--- config.mk ---
export PLATFORM = asap7
export DESIGN_NAME = colour_sequencer
export DESIGN_NICKNAME = d
export VERILOG_FILES = /design/src/rtl/simon_pkg.sv /design/src/rtl/lfsr16.sv /design/src/rtl/colour_sequencer.sv
export SDC_FILE = /design/constraint.sdc
export NUM_CORES = 1
export LEC_CHECK = 0
export CAP_MARGIN = 20
export CORE_MARGIN = 1
export CORE_UTILIZATION = 65
export CORNER = BC
export CTS_BUF_LIST = BUFx4_ASAP7_75t_R
export CTS_CLUSTER_DIAMETER = 15
export CTS_CLUSTER_SIZE = 24
export DETAILED_ROUTE_END_ITERATION = 8
export DONT_BUFFER_PORTS = 1
export HOLD_SLACK_MARGIN = 5.0
export PLACE_DENSITY_LB_ADDON = 0.25
export SLEW_MARGIN = 20
export SYNTH_ARGS = -nofsm -noshare
export SYNTH_HDL_FRONTEND = slang
export SYNTH_SLANG_ARGS = --single-unit
--- constraint.sdc ---
# times in ps, capacitances in fF
create_clock -name clk -period 460 [get_ports clk]
set_clock_uncertainty 20 [all_clocks]
set_input_delay 46 -clock clk [delete_from_list [all_inputs] [get_ports clk]]
set_output_delay 46 -clock clk [all_outputs]
set_load 5 [all_outputs]
--- src/rtl/simon_pkg.sv ---
// simon_pkg: shared colour/flash types and constants for the colour sequencer
package simon_pkg;
  typedef enum logic [1:0] {RED = 2'd0, GREEN = 2'd1, BLUE = 2'd2, YELLOW = 2'd3} colour_t;
  typedef enum logic [1:0] {IDLE, ON, GAP, DONE} flash_state_t;
  localparam int ROUND_MAX = 32;
  localparam logic [15:0] LFSR_DEFAULT = 16'hACE1;
  function automatic logic [3:0] onehot(colour_t c);
    return 4'b0001 << c;
  endfunction
endpackage

--- src/rtl/lfsr16.sv ---
// lfsr16: 16-bit Fibonacci LFSR (taps 16,14,13,11), seedable, steps on demand
module lfsr16
  import simon_pkg::*;
(
  input  logic        clk,
  input  logic        reset,
  input  logic        load,
  input  logic [15:0] seed,
  input  logic        step,
  output logic [15:0] q
);
  logic fb;
  assign fb = q[0] ^ q[2] ^ q[3] ^ q[5];
  always_ff @(posedge clk or negedge reset)
    if (!reset) q <= LFSR_DEFAULT;
    else if (load) q <= (seed == '0) ? LFSR_DEFAULT : seed;
    else if (step) q <= {fb, q[15:1]};
endmodule

--- src/rtl/colour_sequencer.sv ---
// colour_sequencer: Simon colour memory, LED flash timer and move checker
// SIMON_FAST_SIM_EN shortens the flash phases to 8/4 cycles at speed 0.
module colour_sequencer
  import simon_pkg::*;
#(
  parameter int BASE_TICKS = 12_500_000,
  parameter int GAP_TICKS  = 6_250_000
) (
  input  logic       clk,
  input  logic       reset,
  input  logic       rst_seedgen,
  input  logic       start,
  input  logic       load_colour,
  input  logic       load_speed,
  input  logic       flash_clk,
  input  logic [2:0] speed,
  input  logic [5:0] current_round,
  input  logic [5:0] check_round,
  input  logic [3:0] player_input,
  output logic       pulse,
  output logic       result,
  output logic [3:0] led
);
`ifdef SIMON_FAST_SIM_EN
  localparam int ON_BASE  = 8;
  localparam int GAP_BASE = 4;
`else
  localparam int ON_BASE  = BASE_TICKS;
  localparam int GAP_BASE = GAP_TICKS;
`endif
  function automatic logic [31:0] ticks(int base, logic [2:0] s);
    logic [31:0] t;
    t = 32'(base) >> s;
    return (t == '0) ? 32'd1 : t;
  endfunction
  logic [15:0]  seed_q, lfsr_q;
  logic [2:0]   spd_q, fspd_q;
  logic [31:0]  timer_q;
  logic [3:0]   led_q;
  logic         pulse_q, result_q;
  flash_state_t state_q;
  colour_t      mem_q [ROUND_MAX];
  logic [5:0]   diff;
  colour_t      exp_c;
  logic         unused_bits;
  assign diff        = current_round - check_round;
  assign exp_c       = mem_q[diff[4:0]];
  assign unused_bits = ^{diff[5], lfsr_q[15:2]};
  lfsr16 u_lfsr (
    .clk  (clk),
    .reset(reset),
    .load (start),
    .seed (seed_q),
    .step (load_colour),
    .q    (lfsr_q)
  );
  always_ff @(posedge clk or negedge reset)
    if (!reset) begin
      seed_q   <= '0;
      spd_q    <= '0;
      result_q <= 1'b0;
    end else begin
      seed_q   <= rst_seedgen ? '0 : seed_q + 16'd1;
      spd_q    <= load_speed ? speed : spd_q;
      result_q <= player_input == onehot(exp_c);
    end
  always_ff @(posedge clk)
    if (load_colour) mem_q[current_round[4:0] - 5'd1] <= colour_t'(lfsr_q[1:0]);
  // Speed is captured at flash start so a mid-flash load_speed cannot stretch or cut it.
  always_ff @(posedge clk or negedge reset)
    if (!reset) begin
      state_q <= IDLE;
      timer_q <= '0;
      fspd_q  <= '0;
      led_q   <= '0;
      pulse_q <= 1'b0;
    end else begin
      pulse_q <= 1'b0;
      case (state_q)
        IDLE: if (flash_clk) begin
          state_q <= ON;
          led_q   <= onehot(exp_c);
          fspd_q  <= spd_q;
          timer_q <= ticks(ON_BASE, spd_q) - 32'd1;
        end
        ON: if (timer_q == '0) begin
          state_q <= GAP;
          led_q   <= '0;
          timer_q <= ticks(GAP_BASE, fspd_q) - 32'd1;
        end else timer_q <= timer_q - 32'd1;
        GAP: if (timer_q == '0) begin
          state_q <= DONE;
          pulse_q <= 1'b1;
        end else timer_q <= timer_q - 32'd1;
        default: state_q <= IDLE;
      endcase
    end
  assign pulse  = pulse_q;
  assign result = result_q;
  assign led    = led_q;
endmodule

Word level (Yosys, flattened, before mapping). Memories as Yosys holds them, arrays and structs flattened. Index checks and enable logic that the tools add are counted.

Add/subtract/negate cells: 6. Multiply operators: 0. Divide/modulo/power cells: 0. Order comparisons: 0. Equality and inequality tests: 7. Shift-type cells: 3. Muxes and demuxes: 21. Bitwise gates (word level): 3. Reduce and logical (&&, ||, !) cells: 12.

Operators with widths (count): 2-to-1 mux 32 bit (5); zero test 32 bit (3); one-hot mux 32 bit (3 select lines) (1); subtractor 32 x 1 -> 32 bit, second input constant (3); 2-to-1 mux 16 bit (4); right shift 23 x 3 -> 32 bit, first input constant (1); right shift 24 x 3 -> 32 bit, first input constant (1); adder 16 x 1 -> 16 bit, second input constant (1); zero test 16 bit (1); AND reduction 3 bit (3); 2-to-1 mux 4 bit (2); inequality test 2 bit, second input constant (4); one-hot mux 4 bit (2 select lines) (1); 2-to-1 mux 2 bit (3); one-hot mux 2 bit (3 select lines) (1); subtractor 5 x 1 -> 5 bit, second input constant (1); subtractor 5 bit (1); == test 4 bit (1); 2-to-1 mux 1 bit (4); nonzero test 2 bit (2); left shift 1 x 2 -> 4 bit, first input constant (1); nonzero test 3 bit (1); bitwise XOR 1 bit (3); == test 2 x 1 -> 1 bit, second input constant (1); other kinds (3) (3).

Register bits after elaboration: 78. Bits in latches: 0. RAM bits: 64. ROM bits: 0. Input bits: 26. Logic and storage cells: 62. Memories kept: 1.

Memories: mem_q (words 32, bits a word 2, read ports 1, clocked after Yosys merged registers in 0, write ports 1, RTL line colour_sequencer.sv:42) `colour_t mem_q [ROUND_MAX];`.

Logic depth before layout (Yosys ltp). Gate-level depths: netlist of run 1.

Word-level depth: 6. Gate-level depth with buffers: 13.

Hierarchy. From an unflattened synthesis of run 1, not the netlist that was laid out.

Cell total of the unflattened synthesis: 928. Area, all modules: 122.632 um2.

Modules (own cells, without submodules): colour_sequencer (instances 1, cells each 830, area an instance 108.767 um2); lfsr16 (instances 1, cells each 98, area an instance 13.866 um2).

Worst setup path before layout of run 1. Ideal clock, no wire load.

Kind: input -> register. Start point: input port current_round[0]. End point: register result_q (netlist: result). Library setup time: 15.3 ps. Arrival: 355.9 ps. Path slack: 68.8 ps. Cell stages on the path: 13. Buffers on the path: 2. Cell sequence: BUFx3 -> INVx1 -> NAND2x1 -> FAx1 -> INVx1 -> BUFx2 -> OR3x1 -> AO22x1 -> OR3x1 -> AND4x1 -> OR5x1 -> OA21x2 -> NAND3x1.

Word-level cells in the longest chain between the ends: 4.

Ends and longest elaborated chain: from (decl) (RTL line colour_sequencer.sv:17) `input logic [5:0] current_round,`; subtractor 5 bit (RTL line colour_sequencer.sv:46) `assign diff = current_round - check_round;`; memory (32 x 2 bit); left shift 1 x 2 -> 4 bit (RTL line simon_pkg.sv:8) `return 4'b0001 << c;`; == test 4 bit (RTL line colour_sequencer.sv:65) `result_q <= player_input == onehot(exp_c);`; to (signal assigned) (RTL line colour_sequencer.sv:65); to (decl) (RTL line colour_sequencer.sv:40) `logic pulse_q, result_q;`.

Every way passes these cells. A chain may end at the register's enable or synchronous reset.

Final worst setup path of run 1.
Start point: register timer_q[0]. End point: register timer_q[3].

Word-level cells in the longest chain between the ends: 3.

Ends and longest elaborated chain: from (decl) (RTL line colour_sequencer.sv:38) `logic [31:0] timer_q;`; from (signal assigned) (RTL line colour_sequencer.sv:84) `timer_q <= ticks(ON_BASE, spd_q) - 32'd1;`; from (signal assigned) (RTL line colour_sequencer.sv:89) `timer_q <= ticks(GAP_BASE, fspd_q) - 32'd1;`; from (signal assigned) (RTL line colour_sequencer.sv:90) `end else timer_q <= timer_q - 32'd1;`; subtractor 32 x 1 -> 32 bit or zero test 32 bit (tied branches); 2-to-1 mux 32 bit, or another cell as far along (RTL line colour_sequencer.sv:91) `GAP: if (timer_q == '0) begin`; one-hot mux 32 bit (3 select lines) or AND reduction 3 bit (tied branches).

Several ways; a longest one is shown, not always the timed one. The select of a mux whose other input is x is not followed.

==> impl_metrics.py, run 1 <==
metrics = {
    "floorplanning": {
        "rows": 50,
        "fp.dieH_um": 15.8,
        "fp.dieW_um": 15.8,
        "die_area_um2": 248,
        "ios": 32,
        "initial_utilization_pct": 66.4,
        "coreArea_um2": 185,
    },
    "timing": {
        "min_period_ps": 364,
        "hold_ws_ps": 6.27,
        "timing.slew.headroom_pct": 30.7,
        "tns_ps": 0,
        "slew_violations": 0,
        "rsz0062_at_grt": "false",
        "layout_setup_ws_ps": 96.4,
        "fin_crit_sh_pct": 79.0,
        "max_freq_ghz": 2.75,
        "finalHoldViolations": 0,
        "tightest_slew_ps": 222,
        "setup-violations-final": 0,
    },
    "clock_tree": {
        "clockBufferDepth": 2,
        "clock_latency_ps": 59,
        "cts_tree": "built",
        "htreeDepth": 4,
        "path_clk_slew_ps": 22,
        "cts_sinks": 142,
        "cts_hold_buf": 38,
        "cts_setup_buffers": 0,
        "cts_buffers": 17,
        "root_buffer": "BUFx4",
    },
    "placed_design": {
        "dpl_cell_area_um2": 125,
        "globalplace.congestion": 0.563,
        "port_buffers": 0,
        "place_worst_setup_slack_ps": 98.1,
        "dp_hpwl_um": 1500,
        "post-place-cells": 1056,
    },
    "layout": {
        "area.growth.synth_to_final_pct": 7.24,
        "layout.nets": 1041,
        "drive_gt1_share_pct": 26.8,
        "n_antenna_cell": 0,
        "n_fill_cell": 968,
        "fin_cells": 1127,
        "design_area_um2": 132,
    },
    "yosys": {
        "ys_seq_elements": 142,
        "async_flop_share_pct": 54.9,
        "syn_area_um2": 123,
        "avgSynthCellArea_um2": 0.132,
        "yosys_warnings": 1,
        "ys_types": 42,
        "postSynth.topFlopCell": "DFFASRHQNx1",
        "yosysSeqAreaShare_pct": 39.2,
        "syn_inst": 933,
    },
    "setup_path": {
        "cp-end-kind": "flop",
        "critical_path_class": "reg2reg",
        "critical_path_arrival_ps": 389,
        "critPathRequiredTime_ps": 485,
        "startpoint_type": "flop",
        "slowest_delay_ps": 58,
        "worstPathCellList": "AND4x1 > AND5x1 > AND3x1 > NAND3x1 > AO21x1 > BUFx3 > OA211x2 > AOI21x1",
        "critPathMaxFanout": 42,
        "crit_slowest_cell": "DFFASRHQNx1",
    },
    "detailed_routing": {
        "routed-wl-m4_um": 265,
        "drt_iter0_drc": 213,
        "num_vias": 8631,
        "first_pass_iters": 4,
        "antenna_left": 0,
        "wl_m3_um": 1090,
        "vias_per_cell": 7.66,
        "drt-total-wl_um": 2240,
        "wire_per_inst_um": 1.99,
        "drc": 0,
        "m2_length_um": 840,
    },
    "power": {
        "p_leak_uw": 0.0760,
        "p_per_area_nw_per_um2": 11100,
        "vdd.ir_drop.worst_uv": 3350,
    },
    "global_route": {
        "first_global_vias": 7537,
        "grt_first_pass_wirelength_um": 3640,
        "grt_max_degree": 79,
        "grt_usage_pct": 11.2,
        "overflow": 0,
    },
    "hold_path": {
        "hp-class": "in2reg",
    },
    "run_status": {
        "outcome": "finished, final reports clean",
    },
    "run": {
        "drv_cap": 0,
    },
}
==> where the power goes <==
group	leakage, µW	total [µW]	internal (µW)	switching, µW
logic	0.0559	467	243	225
clock network	0.00238	311	111	200
registers	0.0178	690	575	115
total	0.0760	1470	929	539
==> metrics by stage <==
stage	utilization [%]	power, µW
floorplan	-	1120
global placement	67.7	1140
detailed placement	67.7	1150
CTS	71.2	1470
global route	71.2	1510
finish	71.2	1470
==> cells in the final DEF (no fill, tap or decap), types with 10 or more instances in the layout <==
cell	Yosys	routed
AND4x1	10	10
DFFHQNx1	64	64
AO21x1	67	67
XNOR2x2	23	23
OAI21x1	17	17
NAND2x1	70	70
BUFx2	55	37
OR3x1	57	57
AND3x1	99	99
INVx1	71	71
TIEHIx1	1	78
DFFASRHQNx1	78	78
AND2x2	76	76
AOI21x1	58	58
BUFx4	0	17
NOR2x1	21	21
OA211x2	13	13
OA21x2	59	59
==> flip-flops by register name, indices dropped and copies added, names as in the netlist <==
| register | flops |
|---|---|
| pulse | 1 |
| result | 1 |
| seed_q | 16 |
| spd_q | 3 |
| state_q | 2 |
| mem_q | 64 |
| led | 4 |
| u_lfsr.q | 16 |
| timer_q | 32 |
| fspd_q | 3 |
==> layer usage <==
layer	up-vias	GRT usage, %	part of all wire [%]
M7	-	0	0
M2	4683	27.7	37
M1	3319	-	-
M4	41	2.71	12
M3	588	21.7	49
M6	0	0	0
M5	0	2.67	1.9
==> layout make-up <==
| class | count | area [µm²] | share of cell area [%] |
|---|---|---|---|
| inverters | 71 | 3.11 | 2.35 |
| well taps | 100 | 2.92 | 2.21 |
| clock inverters | 15 | 1.82 | 1.38 |
| clock buffers | 17 | 1.74 | 1.32 |
| flip-flops and latches | 142 | 48.2 | 36.6 |
| tie cells | 78 | 3.41 | 2.59 |
| multi-input cells | 661 | 67.3 | 51.0 |
| repair buffers | 43 | 3.40 | 2.58 |
==> path summary, 6_finish.rpt <==
path / from / end / slack (ps) / cells after the start
setup / recovery: timer_q[0] / timer_q[3] / 96 / 8
hold / removal: rst_seedgen / seed_q[4] / 6 / 3
setup reg to reg: timer_q[0] / timer_q[3] / 96 / 8
hold reg to reg: mem_q[18][1] / mem_q[18][1] / 16 / 1
max in group asynchronous: reset / u_lfsr.q[15] / 355 / 4
min in group asynchronous: reset / seed_q[9] / 10 / 4
==> cell usage after synthesis, drive strengths merged (8+ instances only) <==
master       n  area share (%)
AO22         8            0.85
OR3         62             4.5
AOI21       58             5.5
BUF         58             3.5
AND4        11            0.92
AND3       100             7.1
AOI22        8            0.95
DFFASRHQN   78              24
XNOR2       24             3.1
NAND2       70             5.0
NOR2        21             1.5
OA211       13             1.2
OR2          9            0.81
OA21        59             4.9
OAI21       17             1.6
DFFHQN      64              15
INV         71             2.5
AND2        76             5.4
AO21        67             4.8
==> critical path, delay by kind of cell (launching register included) <==
family	cells	cell delay [ps]
buffers and inverters	1	43
AOI/OAI and AO/OA	3	87
DFF	1	58
and+or+nand+nor	4	132
==> cells by family after synthesis <==
| logic type | share of synthesized area, % |
|---|---|
| AND/OR/NAND/NOR | 27.8 |
| AO/OA/AOI/OAI | 22.4 |
| flip-flops | 39.2 |
| buffers and inverters | 6.05 |
| XOR/XNOR | 4.06 |
| adder cells (fa/ha/maj) | 0.486 |
| other | 0.0356 |
Power figures use the tool's default switching activity.
==> run 2: changes to the inputs <==
- clock period: 460 -> 360 ps (I/O delays scaled with it)
==> run 2 against run 1 <==
Against the previous run:
- core utilization up 1.3 points
- setup slack worse by 81 ps
- largest power group unchanged
- global-route usage up 0.12 points
- total power up 30%
- fmax up 5.5%
- clock power up 35%
- register-to-register slack worse by 81 ps
- flip-flop and latch count unchanged
- cell count up 2.0%
- die area unchanged
- non-clock buffer count up 22
==> impl_metrics.py, run 2 (synthesized netlist as in run 1, its figures left out) <==
metrics = {
    "layout": {
        "layout.nets": 1063,
        "n_fill_cell": 989,
        "final_common_cell": "AND3x1",
        "drive_gt1_share_pct": 28.7,
        "multi_input_area_um2": 67.3,
        "n_antenna_cell": 0,
        "final_cell_mix": "AND3x1 (99), DFFASRHQNx1 (78), TIEHIx1 (78)",
        "area.growth.synth_to_final_pct": 9.16,
        "largest_register_ff_count": 64,
        "seqCellArea_um2": 48.2,
    },
    "setup_path": {
        "critical-path-top-delay-family": "simple AND/OR/NAND/NOR gates",
        "slowest_delay_ps": 54,
        "startpoint_type": "flop",
        "cp_common_cell": "AND5x1",
        "critPathMaxFanout": 42,
        "critical_path_class": "reg2reg",
        "critPathRequiredTime_ps": 383,
        "critical_path_arrival_ps": 368,
        "worstPathCellList": "AND5x1 > AND5x1 > AND3x1 > NAND3x1 > AO21x1 > BUFx3 > OA211x2 > AOI21x1",
        "ff2ff_path_depth": 8,
        "cp.depth": 8,
        "crit_slowest_cell": "DFFASRHQNx1",
        "cp-end-kind": "flop",
        "crit_buf_inv": 1,
    },
    "floorplanning": {
        "rows": 50,
        "fp.dieW_um": 15.8,
        "coreArea_um2": 185,
        "die_area_um2": 248,
        "fp.dieH_um": 15.8,
        "initial_utilization_pct": 66.4,
        "ios": 32,
    },
    "power": {
        "p_per_area_nw_per_um2": 14300,
        "vdd.ir_drop.worst_uv": 4810,
        "p_leak_uw": 0.0781,
    },
    "global_route": {
        "grt_max_degree": 79,
        "first_global_vias": 7815,
        "grt_first_pass_wirelength_um": 3710,
        "grt_usage_pct": 11.3,
        "overflow": 0,
    },
    "timing": {
        "setup-violations-final": 0,
        "tightest_slew_ps": 154,
        "tns_ps": 0,
        "rsz0062_at_grt": "false",
        "layout_setup_ws_ps": 15.2,
        "max_freq_ghz": 2.90,
        "slew_violations": 0,
        "timing.slew.headroom_pct": 51.8,
        "fin_crit_sh_pct": 95.8,
        "min_period_ps": 345,
        "finalHoldViolations": 0,
    },
    "clock_tree": {
        "path_clk_slew_ps": 23,
        "clockBufferDepth": 2,
        "htreeDepth": 4,
        "root_buffer": "BUFx4",
        "cts_buffers": 17,
        "clock_latency_ps": 58,
        "cts_tree": "built",
        "cts_sinks": 142,
    },
    "detailed_routing": {
        "drt-total-wl_um": 2280,
        "vias_per_cell": 7.65,
        "drt_iter0_drc": 173,
        "drc": 0,
        "wire_per_inst_um": 1.98,
        "num_vias": 8790,
        "first_pass_iters": 4,
        "antenna_left": 0,
    },
    "placed_design": {
        "port_buffers": 0,
        "place_worst_setup_slack_ps": 15.0,
        "globalplace.congestion": 0.560,
        "dp_hpwl_um": 1510,
    },
    "run": {
        "drv_cap": 0,
    },
    "hold_path": {
        "hp-class": "in2async",
    },
    "run_status": {
        "outcome": "finished, final reports clean",
    },
}
[run 2: changes by cell type in the layout (fill, tap and decap cells not counted), moves of 2 or more]
cell	before	now
BUFx3	4	14
INVx2	2	0
BUFx2	37	48
CKINVDCx6p67	0	2
INVx3	3	1
INVx5	0	4
[run 2: power by group]
| part | total [µW] | internal [µW] | switching [µW] |
|---|---|---|---|
| clock network | 419 | 148 | 271 |
| logic | 617 | 320 | 296 |
| registers | 877 | 734 | 143 |
| total | 1910 | 1200 | 710 |
[run 2: metrics by stage]
step / cell area [µm²] / std cells / utilization (%) / power, µW / hold WS (ps)
floorplan: 126 / 1010 / - / 1430 / -9.79
global route: 134 / 1149 / 72.5 / 1970 / 7.62
CTS: 134 / 1148 / 72.5 / 1910 / 5.19
finish: 134 / 1149 / 72.5 / 1910 / 9.29
detailed placement: 126 / 1067 / 68.3 / 1480 / 7.03
global placement: 126 / 1067 / 68.3 / 1470 / 7.00
[run 2: timing repair]
item                       CTS  global route
setup buffers                0             0
hold buffers                49             1
hold endpoints to repair   168            13
setup endpoints to repair    0             0
[run 2: final timing paths]
check	from	to	slack [ps]
worst max register to register	timer_q[17]	timer_q[3]	15
worst min register to register	mem_q[31][0]	mem_q[31][0]	15
min in group clk	rst_seedgen	seed_q[10]	10
worst min-delay path	reset	seed_q[10]	9
max in group asynchronous	reset	u_lfsr.q[15]	239
worst max-delay path	timer_q[17]	timer_q[3]	15
[run 2: metal layers]
metal,part of all wire (%),vias up,wire length [µm],track usage (%)
M2,37,4794,853,27.6
M7,0,-,0,0
M1,-,3362,-,-
M5,1.5,0,34,1.84
M4,11,49,256,3.07
M3,50,585,1130,22.7
M6,0,0,0,0
[run 2: worst reg2reg max path, stage by stage, from the launching register on]
cell	delay, ps
DFFASRHQNx1	54
AND5x1	40
AND5x1	35
AND3x1	25
NAND3x1	20
AO21x1	27
BUFx3	38
OA211x2	61
AOI21x1	10
[run 2: area by class of cell]
type | count | area share [%]
Inverter | 71 | 2.34
Clock inverter | 15 | 1.67
Timing Repair Buffer | 65 | 3.89
Sequential cell | 142 | 35.9
Tie cell | 78 | 2.54
Multi-Input combinational cell | 661 | 50.2
Tap cell | 100 | 2.17
Clock buffer | 17 | 1.29
==> run 3: changes to the inputs <==
- RECOVER_POWER: default -> 50
==> run 3 against run 2 <==
Against the previous run:
- sequential power about the same
- first-iteration DRC count unchanged
- combinational power about the same
- total power about the same
- non-clock buffer count unchanged
- core utilization down 0.11 points
- cell area down 0.15%
==> impl_metrics.py, run 3 (synthesized netlist as in run 1, its figures left out) <==
metrics = {
    "placed_design": {
        "globalplace.congestion": 0.560,
        "post-place-cells": 1067,
        "dp_hpwl_um": 1510,
        "port_buffers": 0,
    },
    "setup_path": {
        "rrSetupSlack_ps": 15,
        "r2r_end": "timer_q[3]",
        "ff2ff_path_depth": 8,
        "r2r-start": "timer_q[17]",
        "slowest_delay_ps": 54,
        "critical_path_arrival_ps": 368,
        "crit_slowest_cell": "DFFASRHQNx1",
        "cp_common_cell": "AND5x1",
        "startpoint_type": "flop",
        "critical_path_class": "reg2reg",
        "cp-end-kind": "flop",
        "worstPathCellList": "AND5x1 > AND5x1 > AND3x1 > NAND3x1 > AO21x1 > BUFx3 > OA211x2 > AOI21x1",
        "critPathRequiredTime_ps": 383,
        "critPathMaxFanout": 42,
    },
    "layout": {
        "largest_register_ff_count": 64,
        "area.growth.synth_to_final_pct": 9.00,
        "fin_cells": 1149,
        "final_common_cell": "AND3x1",
        "final_cell_mix": "AND3x1 (99), DFFASRHQNx1 (78), TIEHIx1 (78)",
        "n_antenna_cell": 0,
        "layout.nets": 1063,
        "post-route-util_pct": 72.4,
        "drive_gt1_share_pct": 28.7,
    },
    "detailed_routing": {
        "first_pass_iters": 4,
        "num_vias": 8789,
        "drt-total-wl_um": 2280,
        "vias_per_cell": 7.65,
        "wire_per_inst_um": 1.98,
        "drt_iter0_drc": 173,
        "drc": 0,
        "antenna_left": 0,
    },
    "timing": {
        "max_freq_ghz": 2.90,
        "tightest_slew_ps": 300,
        "rsz0062_at_grt": "false",
        "min_period_ps": 345,
        "finalHoldViolations": 0,
        "tns_ps": 0,
        "slew_violations": 0,
        "setup-violations-final": 0,
        "fin_crit_sh_pct": 95.8,
        "timing.slew.headroom_pct": 6.18,
    },
    "global_route": {
        "first_global_vias": 7815,
        "overflow": 0,
        "grt_usage_pct": 11.3,
        "grt_max_degree": 79,
        "grt_first_pass_wirelength_um": 3710,
    },
    "clock_tree": {
        "cts_buffers": 17,
        "path_clk_slew_ps": 23,
        "clockBufferDepth": 2,
        "clock_latency_ps": 58,
        "cts_sinks": 142,
        "htreeDepth": 4,
        "root_buffer": "BUFx4",
        "cts_tree": "built",
    },
    "hold_path": {
        "hp-start": "rst_seedgen",
        "hp-class": "in2reg",
        "hold-path-endpoint": "seed_q[10]",
        "min_path_cells": 5,
    },
    "power": {
        "p_leak_uw": 0.0778,
        "p_per_area_nw_per_um2": 14300,
        "vdd.ir_drop.worst_uv": 4810,
    },
    "run": {
        "drv_cap": 0,
    },
    "floorplanning": {
        "ios": 32,
        "fp.dieW_um": 15.8,
        "die_area_um2": 248,
        "fp.dieH_um": 15.8,
        "coreArea_um2": 185,
        "initial_utilization_pct": 66.4,
        "rows": 50,
    },
    "run_status": {
        "outcome": "finished, final reports clean",
    },
}
-- run 3: changes by cell type in the layout (fill, tap and decap cells not counted) --
cell,change
BUFx2,+3
BUFx3,-2
BUFx4,+1
BUFx8,-2
-- run 3: power breakdown --
part	switching [µW]	total [µW]	internal, µW	leakage (µW)
combinational	296	615	319	0.0575
clock	271	419	148	0.00260
sequential	143	878	735	0.0178
-- run 3: routing by layer --
| layer | wire, µm | GRT usage [%] | vias to the layer above | share of wire, % |
|---|---|---|---|---|
| M1 | - | - | 3362 | - |
| M2 | 854 | 27.6 | 4795 | 38 |
| M3 | 1130 | 22.7 | 583 | 50 |
| M4 | 255 | 3.07 | 49 | 11 |
| M5 | 34 | 1.84 | 0 | 1.5 |
| M6 | 0 | 0 | 0 | 0 |
| M7 | 0 | 0 | - | 0 |
-- run 3: repair_timing --
action / in CTS / in global routing
hold buffers: 49 / 1
setup buffers: 0 / 0
endpoints found under the hold margin: 168 / 13
-- run 3: per-stage QoR --
step                      hold WS, ps  setup WS (ps)  power (µW)  instance area (µm²)
after floorplan                 -9.79          0.728        1430                  126
after global placement           7.00           15.5        1470                  126
after detailed placement         7.03           15.0        1480                  126
after CTS                        5.19           17.7        1910                  134
after global routing             7.90           8.54        1970                  134
final                            9.68           15.2        1910                  134
-- run 3: final cells by class --
| class | instances | area [µm²] |
|---|---|---|
| multi-input combinational | 661 | 67.3 |
| tap | 100 | 2.92 |
| timing repair buffer | 65 | 5.02 |
| tie | 78 | 3.41 |
| fill | 992 | 51.1 |
| clock buffer | 17 | 1.74 |
| sequential | 142 | 48.2 |
| clock inverter | 15 | 2.25 |
| inverter | 71 | 3.13 |
-- run 3: how the worst max path moves through the flow --
stage	startpoint	to	cells after the start	slack (ps)
detailed placement	current_round[0]	result	12	15
floorplan	current_round[0]	result	13	0.7
global placement	current_round[0]	result	12	15
global route	timer_q[17]	timer_q[3]	8	9
finish	timer_q[17]	timer_q[3]	8	15
CTS	timer_q[17]	timer_q[3]	8	18
-- run 3: worst max-delay path, delay by kind of cell (launching register included) --
kind,cells,cell delay (ps)
AOI/OAI and AO/OA,3,89
buffers and inverters,1,37
DFF,1,54
and+or+nand+nor,4,119
